[config.mk]
export PLATFORM = asap7
export DESIGN_NAME = controller_sequencer
export DESIGN_NICKNAME = d
export VERILOG_FILES = /design/src/rtl/controller_sequencer_pkg.sv /design/src/rtl/controller_sequencer_ring_counter.sv /design/src/rtl/controller_sequencer.sv
export SDC_FILE = /design/constraint.sdc
export NUM_CORES = 1
export LEC_CHECK = 0
export BUFFER_PORTS_ARGS = -buffer_cell BUFx2_ASAP7_75t_R
export CORE_UTILIZATION = 47
export CORNER = WC
export CTS_CLUSTER_DIAMETER = 40
export DETAILED_ROUTE_END_ITERATION = 8
export PLACE_DENSITY_LB_ADDON = 0.15
export SETUP_SLACK_MARGIN = 40.0
export SYNTH_ARGS = -nofsm -noshare
export SYNTH_HDL_FRONTEND = slang
export SYNTH_SLANG_ARGS = --single-unit
[constraint.sdc]
# times in ps, capacitances in fF
create_clock -name clk -period 470 [get_ports clk]
set_input_delay 94 -clock clk [delete_from_list [all_inputs] [get_ports clk]]
set_output_delay 94 -clock clk [all_outputs]
set_load 5 [all_outputs]
[src/rtl/controller_sequencer_pkg.sv]
// Shared types for the SAP-1 control unit: ring-state indices, the control word and its idle value.
package sap1_pkg;

    typedef enum logic [2:0] {
        T1     = 3'd0,
        T2     = 3'd1,
        T3     = 3'd2,
        T4     = 3'd3,
        T5     = 3'd4,
        T6     = 3'd5,
        HALTED = 3'd6
    } t_state_e;

    typedef struct packed {
        logic cp;
        logic ep;
        logic ea;
        logic su;
        logic eu;
        logic lm_bar;
        logic ce_bar;
        logic li_bar;
        logic ei_bar;
        logic la_bar;
        logic lb_bar;
        logic lo_bar;
    } ctrl_word_t;

    localparam ctrl_word_t CTRL_IDLE = '{
        cp: 1'b0, ep: 1'b0, ea: 1'b0, su: 1'b0, eu: 1'b0,
        lm_bar: 1'b1, ce_bar: 1'b1, li_bar: 1'b1, ei_bar: 1'b1,
        la_bar: 1'b1, lb_bar: 1'b1, lo_bar: 1'b1
    };

    localparam int NUM_T_STATES = 6;

endpackage

[src/rtl/controller_sequencer_ring_counter.sv]
// One-hot T-state ring: async clear and sync park both land on T1; wrap jumps back to T1 early.
module ring_counter #(
    parameter int N = 6
) (
    input  logic         clk,
    input  logic         clear_bar,
    input  logic         park,
    input  logic         wrap,
    input  logic         hold,
    output logic [N-1:0] ring
);

    localparam logic [N-1:0] FIRST = {{(N-1){1'b0}}, 1'b1};

    always_ff @(posedge clk or negedge clear_bar) begin
        if (!clear_bar) begin
            ring <= FIRST;
        end else if (park) begin
            ring <= FIRST;
        end else if (hold) begin
            ring <= ring;
        end else if (wrap) begin
            ring <= FIRST;
        end else begin
            ring <= {ring[N-2:0], ring[N-1]};
        end
    end

endmodule

[src/rtl/controller_sequencer.sv]
// SAP-1 control unit: ring counter plus HALTED flop; the control word is a pure decode of state and flags.
module controller_sequencer
    import sap1_pkg::*;
#(
    parameter int NUM_T_STATES = sap1_pkg::NUM_T_STATES,
    parameter bit SKIP_NOP     = 1'b0
) (
    input  logic       clk,
    input  logic       clear_bar,
    input  logic       run_not_prog,
    input  logic       lda,
    input  logic       add,
    input  logic       sub,
    input  logic       out,
    input  logic       hlt,
    output logic       Cp,
    output logic       Ep,
    output logic       Ea,
    output logic       Su,
    output logic       Eu,
    output logic       Lm_bar,
    output logic       ce_bar,
    output logic       Li_bar,
    output logic       Ei_bar,
    output logic       La_bar,
    output logic       Lb_bar,
    output logic       Lo_bar,
    output logic [5:0] t_state,
    output logic       halted
);

    if (NUM_T_STATES != 6) begin : g_bad_t_states
        $error("controller_sequencer: NUM_T_STATES must be 6");
    end

    logic [5:0] ring;
    logic       sel_hlt, sel_out, sel_sub, sel_add, sel_lda;
    logic       active, wrap, halt_now;
    ctrl_word_t cw;

    // Flag priority: hlt > out > sub > add > lda.
    assign sel_hlt = hlt;
    assign sel_out = out & ~hlt;
    assign sel_sub = sub & ~out & ~hlt;
    assign sel_add = add & ~sub & ~out & ~hlt;
    assign sel_lda = lda & ~add & ~sub & ~out & ~hlt;

    assign active   = clear_bar & run_not_prog & ~halted;
    assign halt_now = active & ring[T4] & sel_hlt;
    assign wrap     = SKIP_NOP & active & ((ring[T5] & sel_lda) | (ring[T4] & sel_out));

    ring_counter #(.N(6)) u_ring (
        .clk       (clk),
        .clear_bar (clear_bar),
        .park      (~run_not_prog & ~halted),
        .wrap      (wrap),
        .hold      (halted),
        .ring      (ring)
    );

    always_ff @(posedge clk or negedge clear_bar) begin
        if (!clear_bar) begin
            halted <= 1'b0;
        end else if (halt_now) begin
            halted <= 1'b1;
        end
    end

    always_comb begin
        cw = CTRL_IDLE;
        if (active) begin
            if (ring[T1]) begin
                cw.ep     = 1'b1;
                cw.lm_bar = 1'b0;
            end
            if (ring[T2]) begin
                cw.cp = 1'b1;
            end
            if (ring[T3]) begin
                cw.ce_bar = 1'b0;
                cw.li_bar = 1'b0;
            end
            if (ring[T4]) begin
                if (sel_out) begin
                    cw.ea     = 1'b1;
                    cw.lo_bar = 1'b0;
                end else if (sel_lda | sel_add | sel_sub) begin
                    cw.ei_bar = 1'b0;
                    cw.lm_bar = 1'b0;
                end
            end
            if (ring[T5]) begin
                if (sel_lda) begin
                    cw.ce_bar = 1'b0;
                    cw.la_bar = 1'b0;
                end else if (sel_add | sel_sub) begin
                    cw.ce_bar = 1'b0;
                    cw.lb_bar = 1'b0;
                end
            end
            if (ring[T6] && (sel_add | sel_sub)) begin
                cw.eu     = 1'b1;
                cw.su     = sel_sub;
                cw.la_bar = 1'b0;
            end
        end
    end

    assign Cp      = cw.cp;
    assign Ep      = cw.ep;
    assign Ea      = cw.ea;
    assign Su      = cw.su;
    assign Eu      = cw.eu;
    assign Lm_bar  = cw.lm_bar;
    assign ce_bar  = cw.ce_bar;
    assign Li_bar  = cw.li_bar;
    assign Ei_bar  = cw.ei_bar;
    assign La_bar  = cw.la_bar;
    assign Lb_bar  = cw.lb_bar;
    assign Lo_bar  = cw.lo_bar;
    assign t_state = halted ? 6'b000000 : ring;

endmodule

==> impl_metrics.yaml, run 1 <==
synth:
  async_reset_ff_share_pct: 100
  synth_top_area_share_pct: 34.3
  netlist_area_um2: 7.74
  syn_avg_cell_area_um2: 0.121
  ys_ff_latch: 7
  synth_seq_area_share_pct: 34.3
  netlist_instances: 64
  synth.largest_area_cell: "DFFASRHQNx1"
  synth_ff_type: "DFFASRHQNx1"
  ys_warn_count: 1
  synth_area_leaders: "DFFASRHQNx1 34%, AND2x2 10%, AND3x1 7.9%"
  synth_cell_types: 21
clocking:
  cts.htree.levels: 1
  cts_buffers: 3
  clock_sinks: 7
  clockBufferDepth: 2
  postCtsHoldBufs: 0
  clock_latency_ps: 54
  path_clk_slew_ps: 23
  cts-root-buf: "BUFx2"
  cts_tree: "done"
floorplan:
  dieArea_um2: 36.7
  dieWidth_um: 6.06
  die_h_um: 6.06
  start_util_pct: 51.3
  ios: 27
  rows: 14
  core_area_um2: 15.1
routing:
  first_pass_iters: 2
  final_antenna_net_count: 0
  wl_um: 168
  m2_length_um: 61
  drt_iter0_drc: 7
  viasPerCell: 5.40
  wl_m4_um: 23
  num_vias: 697
  wire_per_inst_um: 1.30
  wl_m3_um: 71
  drc_errors: 0
placed_design:
  place_inst: 123
  place_congestion: 0.500
  place_area_um2: 10.4
  numPortBuffers: 26
  hpwlAfterDp_um: 136
cells_and_area:
  nets: 110
  stdcell_area_um2: 11.2
  layout.cells.non_filler: 129
  drive_gt1_share_pct: 53.5
  diodes: 0
  area_growth_pct: 44.6
worst_setup_path:
  cp-end-kind: "output port"
  worst_path_max_delay_cell: "DFFASRHQNx1"
  critical_path_arrival_ps: 363
  criticalPathCategory: "reg -> out"
  cp-start-kind: "flip-flop"
  path_delay_family: "flip-flops"
  critPathRequiredTime_ps: 376
  cp_slowest_stage_delay_ps: 114
  critPathMaxFanout: 4
  path_cells: "INVx3 -> OR5x2 -> OA211x2 -> BUFx6f"
  worstPathBufferInverterCount: 2
  worstRegToRegCells: 4
  cp_num_cells: 4
global_route:
  grt_max_degree: 11
  grt_pass1_wl_um: 281
  grtUsagem2_pct: 12.3
  busiest_layer: "M2"
  grt.total_usage_pct: 6.11
  grt_pass1_vias: 660
  m3_usage_pct: 11.0
  use_m4_pct: 4.06
  overflow: 0
power:
  p_sw_uw: 39.2
  sequentialPowerShare_pct: 26.4
  power.internal_uw: 45.4
  vdd_ir_drop_max_v: 0.00245
  p_comb_share_pct: 59.9
  switching_share_pct: 46.3
  total_leakage_power_nw: 140
  clkPwrFrac_pct: 13.7
  powerDensity_nw_per_um2: 7570
sta:
  hold_violations: 0
  tightest_slew_ps: 83.3
  fin_crit_ps: 457
  tns_ps: 0
  max_freq_mhz: 2190
  setup_violations: 0
  finalMaxSlewViolations: 0
  rsz0062_at_grt: "true"
  slew_headroom_pct: 74.0
  finClkSkew_ps: 2.82
  timing.hold.ws_ps: 36.1
  final.period_utilization_pct: 97.3
flow_run:
  cap_violations: 0
outcome:
  status: "completed"
hold_path:
  hold_class: "in -> async"
-- cell usage in the layout (no fill, tap or decap), drive strengths merged --
master / synthesis / routed
NAND2: 3 / 3
AO21: 6 / 6
DFFASRHQN: 7 / 7
AND3: 7 / 7
BUF: 4 / 35
OR3: 1 / 1
OA22: 1 / 1
AOI21: 3 / 3
OA211: 1 / 1
OR2: 2 / 2
OR5: 3 / 3
AND2: 9 / 9
NAND3: 1 / 1
INV: 12 / 12
NOR2: 2 / 2
OR4: 1 / 1
TIEHI: 1 / 7
-- sequential cells by signal (all words and copies together) (netlist names) --
name and flops:
u_ring.ring 6, halted 1
-- synth_stat cells (2+ instances only) --
cell type    instances
OR5x2                2
AND2x2               9
AO21x1               6
NAND2x1              3
AOI21x1              3
INVx1               11
AND3x1               7
BUFx6f               3
NOR2x1               2
DFFASRHQNx1          7
-- cell type report --
cell class	count	area, um^2
tie cells	7	0.306
flip-flops and latches	7	2.65
repair buffers	31	2.51
fillers	99	3.91
clock buffers	4	0.292
inverters	12	0.569
multi-input cells	40	4.05
well taps	28	0.816
-- worst reg2reg max path, stage by stage (launching register included) --
cell and delay (ps):
DFFASRHQNx1 114, BUFx2 49, BUFx2 46, AND3x1 42, AO21x1 25
-- per-layer routing --
| layer | up-vias | share of wire, % |
|---|---|---|
| M1 | 274 | - |
| M2 | 359 | 36 |
| M3 | 51 | 42 |
| M7 | - | 0 |
| M5 | 0 | 6.0 |
| M6 | 0 | 0 |
| M4 | 13 | 14 |
-- stage by stage --
step,setup WS [ps],utilization (%),power (mW)
global route,4.52,74.1,0.0881
CTS,17.9,72.9,0.0845
global placement,28.0,69.0,0.0711
floorplan,16.6,-,0.0591
detailed placement,26.4,69.0,0.0712
finish,12.8,74.1,0.0848
-- cells by family (layout without fill, tap and decap cells) --
group                  Yosys count  after routing  share of synthesized area, %
and+or+nand+nor                 29             29                          36.7
buffers and inverters           16             47                          13.7
AOI/OAI and AO/OA               11             11                          14.7
DFF                              7              7                          34.3
other                            1              7                         0.565
-- power groups by stage --
stage / Combinational, mW / Clock (mW) / Sequential (mW)
after floorplan: 0.0366 / 0 / 0.0225
after global placement: 0.0481 / 0 / 0.0230
after detailed placement: 0.0481 / 0 / 0.0231
after CTS: 0.0505 / 0.0117 / 0.0223
after global routing: 0.0532 / 0.0122 / 0.0227
final: 0.0508 / 0.0116 / 0.0224
-- timing repair --
| item | in CTS | in global routing |
|---|---|---|
| gates resized for setup | 6 | 8 |
| setup endpoints to repair | 7 | 11 |
| pin swaps | 1 | 4 |
| cloned | 0 | 0 |
| setup buffers | 2 | 0 |
-- worst paths after layout --
check,startpoint,to,slack [ps]
max,halted,ce_bar,13
min in group clk,hlt,halted,80
max in group asynchronous,clear_bar,u_ring.ring[0],354
max reg2reg,halted,u_ring.ring[2],166
min,clear_bar,u_ring.ring[3],36
min reg2reg,u_ring.ring[0],u_ring.ring[0],85
No activity file was read; power rests on OpenSTA's default activity.
==> run 2, diff against run 1 <==
--- a/config.mk
+++ b/config.mk
@@ -6,10 +6,11 @@
 export NUM_CORES = 1
 export LEC_CHECK = 0
 export BUFFER_PORTS_ARGS = -buffer_cell BUFx2_ASAP7_75t_R
-export CORE_UTILIZATION = 47
+export CORE_AREA = 1 1 5.1 5.3
 export CORNER = WC
 export CTS_CLUSTER_DIAMETER = 40
 export DETAILED_ROUTE_END_ITERATION = 8
+export DIE_AREA = 0 0 6.1 6.3
 export PLACE_DENSITY_LB_ADDON = 0.15
 export SETUP_SLACK_MARGIN = 40.0
 export SYNTH_ARGS = -nofsm -noshare
==> constraint.sdc (replaced) <==
# times in ps, capacitances in fF
create_clock -name clk -period 572 [get_ports clk]
set_input_delay 114.4 -clock clk [delete_from_list [all_inputs] [get_ports clk]]
set_output_delay 114.4 -clock clk [all_outputs]
set_load 5 [all_outputs]
==> run 2 against run 1 <==
  * Clock skew increased by 0.084 ps
  * Sequential power fell by 21%
  * Setup slack improved by 54 ps
  * Critical path depth is 1 higher
  * Clock-buffer cell count stayed put
==> impl_metrics.yaml, run 2 (synthesis results as in run 1) <==
outcome:
  status: "completed"
cells_and_area:
  diodes: 0
  layout.cells.non_filler: 127
  nets: 106
  seq_area_um2: 2.65
  area_growth_pct: 37.5
  drive_gt1_share_pct: 49.5
  layout_common_cells: "30 x BUFx2, 11 x INVx1, 9 x AND2x2"
  multiInputGateArea_um2: 3.98
  num-fill-cells: 105
  final_common_cell: "BUFx2"
  top_register: "u_ring.ring"
  reg.largest.list: "u_ring.ring: 6 flops, halted: 1 flops"
  largest_reg_flops: 6
floorplan:
  dieArea_um2: 38.4
  die_h_um: 6.30
  dieWidth_um: 6.10
  ios: 27
  core_area_um2: 16.4
  start_util_pct: 47.2
  rows: 15
sta:
  timing.hold.ws_ps: 58.6
  setup_violations: 0
  hold_violations: 0
  setup_slack_ps: 66.4
  tns_ps: 0
  tightest_slew_ps: 73.7
  slew_headroom_pct: 77.0
  final.period_utilization_pct: 88.4
  finalMaxSlewViolations: 0
  max_freq_mhz: 1980
  fin_crit_ps: 506
  rsz0062_at_grt: "false"
  finClkSkew_ps: 2.90
clocking:
  cts_buffers: 3
  path_clk_slew_ps: 24
  clock_latency_ps: 55
  cts.htree.levels: 1
  clock_sinks: 7
  cts_tree: "done"
  cts_setup_buffers: 0
  clockBufferDepth: 2
  cts-root-buf: "BUFx2"
global_route:
  overflow: 0
  grt_pass1_vias: 652
  grt_max_degree: 15
  grt_pass1_wl_um: 269
  grt.total_usage_pct: 5.75
power:
  switching_share_pct: 46.8
  finalPower_uw: 67.1
  power.internal_uw: 35.6
  sequentialPowerShare_pct: 26.4
  p_sw_uw: 31.4
  total_leakage_power_nw: 120
  powerDensity_nw_per_um2: 6300
  p_comb_share_pct: 59.0
  clkPwrFrac_pct: 14.6
  vdd_ir_drop_max_v: 0.00198
hold_path:
  hold_class: "in -> async"
placed_design:
  hpwlAfterDp_um: 137
  numPortBuffers: 26
  dpl_worst_slack_ps: 84.8
  place_inst: 123
  place_congestion: 0.487
routing:
  viasPerCell: 5.35
  first_pass_iters: 2
  final_antenna_net_count: 0
  wl_um: 167
  wire_per_inst_um: 1.31
  num_vias: 679
  drt_iter0_drc: 8
  drc_errors: 0
worst_setup_path:
  critPathMaxFanout: 14
  cp-end-kind: "output port"
  cp-start-kind: "flip-flop"
  critical_path_arrival_ps: 391
  critPathRequiredTime_ps: 458
  criticalPathCategory: "reg -> out"
flow_run:
  cap_violations: 0
==> run 2: stage by stage <==
stage | util [%] | instance area, um^2
floorplan | - | 8.00
global placement | 63.0 | 10.3
detailed placement | 63.0 | 10.3
CTS | 64.8 | 10.6
global route | 64.9 | 10.6
finish | 64.9 | 10.6
==> run 2: power groups by stage <==
stage | Sequential, mW | Clock (mW) | Combinational, mW
6_report | 0.0177 | 0.00977 | 0.0396
5_1_grt | 0.0179 | 0.0103 | 0.0412
4_1_cts | 0.0177 | 0.00983 | 0.0396
3_5_place_dp | 0.0179 | 0 | 0.0394
3_3_place_gp | 0.0179 | 0 | 0.0394
2_1_floorplan | 0.0185 | 0 | 0.0301
==> run 2: repair_timing <==
| action | 4_1_cts | 5_1_grt |
|---|---|---|
| endpoints found under the setup margin | 0 | 1 |
| hold buffers | 0 | 0 |
| resized for setup | 0 | 1 |
==> run 2: critical path, stage by stage, from the launching register on <==
cell and delay (ps):
DFFASRHQNx1 100, BUFx3 56, AND3x1 58, NAND2x1 22, OA211x2 55, BUFx2 44
==> run 2: final cells by class <==
cell class                 instances  share of cell area (%)
tap                               30                    8.22
clock buffer                       4                    2.74
multi-input combinational         40                    37.4
inverter                          12                    5.21
tie                                7                    2.88
sequential                         7                    24.9
timing repair buffer              27                    18.6
==> run 2: routing by layer <==
metal	vias to the layer above	GRT usage (%)	routed length, um
M1	266	-	-
M2	352	10.7	56
M3	47	10.3	74
M4	14	2.87	21
M5	0	4.68	14
M6	0	0	0
M7	-	0	0
==> run 2: path summary, 6_finish.rpt <==
check / slack, ps / startpoint / endpoint / depth (start not counted)
worst max-delay path: 66 / halted / ce_bar / 5
worst min-delay path: 59 / clear_bar / halted / 1
worst max register to register: 254 / halted / halted / 4
worst min register to register: 83 / u_ring.ring[0] / u_ring.ring[0] / 1
max in group asynchronous: 466 / clear_bar / u_ring.ring[0] / 1
min in group clk: 83 / u_ring.ring[0] / u_ring.ring[0] / 1
==> run 3, diff against run 2 <==
--- a/config.mk
+++ b/config.mk
@@ -11,6 +11,7 @@
 export CTS_CLUSTER_DIAMETER = 40
 export DETAILED_ROUTE_END_ITERATION = 8
 export DIE_AREA = 0 0 6.1 6.3
+export MAX_ROUTING_LAYER = M5
 export PLACE_DENSITY_LB_ADDON = 0.15
 export SETUP_SLACK_MARGIN = 40.0
 export SYNTH_ARGS = -nofsm -noshare
==> run 3 against run 2 <==
  * Clock power about the same
  * Combinational power is essentially flat
  * Largest power group unchanged
  * Design area unchanged
  * Core utilization did not move
  * Critical path depth stayed put
  * Wire length is 1.2% higher
==> impl_metrics.yaml, run 3 (synthesis results as in run 1) <==
sta:
  rsz0062_at_grt: "false"
  final.period_utilization_pct: 88.3
  fin_crit_ps: 505
  max_freq_mhz: 1980
  finalMaxSlewViolations: 0
  finClkSkew_ps: 2.92
  tightest_slew_ps: 73.8
  hold_violations: 0
  tns_ps: 0
  setup_slack_ps: 66.7
  slew_headroom_pct: 76.9
  setup_violations: 0
  timing.hold.ws_ps: 58.6
worst_setup_path:
  cp-start-kind: "flip-flop"
  cp-end-kind: "output port"
  r2r-end: "halted"
  critical_path_arrival_ps: 391
  cp_slowest_stage_delay_ps: 100
  path_cells: "BUFx3 -> AND3x1 -> NAND2x1 -> OA211x2 -> BUFx2"
  worst_path_max_delay_cell: "DFFASRHQNx1"
  critPathMaxFanout: 14
  critPathRequiredTime_ps: 458
  rrSetupSlack_ps: 254
  worstRegToRegCells: 4
  criticalPathCategory: "reg -> out"
  r2r-start: "halted"
placed_design:
  hpwlAfterDp_um: 137
  dpl_worst_slack_ps: 84.8
  place_congestion: 0.518
  place_inst: 123
  numPortBuffers: 26
routing:
  wire_per_inst_um: 1.33
  drt_iter0_drc: 10
  wl_um: 169
  drc_errors: 0
  num_vias: 673
  first_pass_iters: 2
  final_antenna_net_count: 0
  viasPerCell: 5.30
floorplan:
  dieWidth_um: 6.10
  die_h_um: 6.30
  start_util_pct: 47.2
  dieArea_um2: 38.4
  ios: 27
  rows: 15
  core_area_um2: 16.4
cells_and_area:
  drive_gt1_share_pct: 49.5
  final_common_cell: "BUFx2"
  area_growth_pct: 37.5
  largest_reg_flops: 6
  nets: 106
  top_register: "u_ring.ring"
  diodes: 0
  reg.largest.list: "u_ring.ring: 6 flops, halted: 1 flops"
  layout.cells.non_filler: 127
  layout_common_cells: "30 x BUFx2, 11 x INVx1, 9 x AND2x2"
clocking:
  clockBufferDepth: 2
  cts_tree: "done"
  path_clk_slew_ps: 24
  clock_latency_ps: 55
  clock_sinks: 7
  cts_buffers: 3
  postCtsHoldBufs: 0
  cts-root-buf: "BUFx2"
  cts.htree.levels: 1
power:
  switching_share_pct: 46.8
  p_sw_uw: 31.3
  power.internal_uw: 35.6
  p_comb_share_pct: 59.0
  sequentialPowerShare_pct: 26.4
  powerDensity_nw_per_um2: 6300
  clkPwrFrac_pct: 14.6
  vdd_ir_drop_max_v: 0.00198
  total_leakage_power_nw: 120
outcome:
  status: "completed"
global_route:
  grt_pass1_wl_um: 270
  overflow: 0
  grt_pass1_vias: 650
  grt.total_usage_pct: 7.50
  grt_max_degree: 15
hold_path:
  hold_class: "in -> async"
flow_run:
  cap_violations: 0
-- run 3: cell counts in the layout (fill, tap and decap cells not counted) --
No cell type changed its count.
-- run 3: worst max-delay path by stage --
| stage | startpoint | to | depth (start not counted) |
|---|---|---|---|
| final | halted | ce_bar | 5 |
| after floorplan | halted | ce_bar | 5 |
| after global placement | hlt | ce_bar | 5 |
| after CTS | halted | ce_bar | 5 |
| after global routing | halted | ce_bar | 5 |
| after detailed placement | clear_bar | ce_bar | 5 |
-- run 3: layout make-up --
type                    count  area, um^2
clock buffers               4       0.292
fillers                   105        5.76
inverters                  12       0.554
multi-input cells          40        3.98
flip-flops and latches      7        2.65
well taps                  30       0.875
tie cells                   7       0.306
repair buffers             27        1.98
-- run 3: repair_timing --
action                                  in CTS  in global routing
resized for setup                            0                  1
endpoints found under the setup margin       0                  1
setup buffers                                0                  0
-- run 3: stage by stage --
step,area [um^2],util (%),power [mW]
after floorplan,8.00,-,0.0486
final,10.6,64.9,0.0670
after detailed placement,10.3,63.0,0.0573
after global routing,10.6,64.9,0.0694
after CTS,10.6,64.8,0.0671
after global placement,10.3,63.0,0.0573
-- run 3: power by group through the flow --
stage	Combinational [mW]	Clock (mW)	Sequential, mW
2_1_floorplan	0.0301	0	0.0185
3_3_place_gp	0.0394	0	0.0179
3_5_place_dp	0.0394	0	0.0179
4_1_cts	0.0396	0.00983	0.0177
5_1_grt	0.0413	0.0103	0.0179
6_report	0.0395	0.00978	0.0177
-- run 3: critical path: cells and delay by family, from the launching register on --
| family | cells | cell delay (ps) |
|---|---|---|
| flops | 1 | 100 |
| simple gates | 2 | 79 |
| buf+inv | 2 | 99 |
| compound gates | 1 | 55 |
-- run 3: metal layers --
metal | wire length, um | GRT usage, %
M5 | 14 | 4.68
M7 | 0 | -
M3 | 76 | 10.3
M4 | 17 | 1.83
M6 | 0 | -
M2 | 61 | 11.7
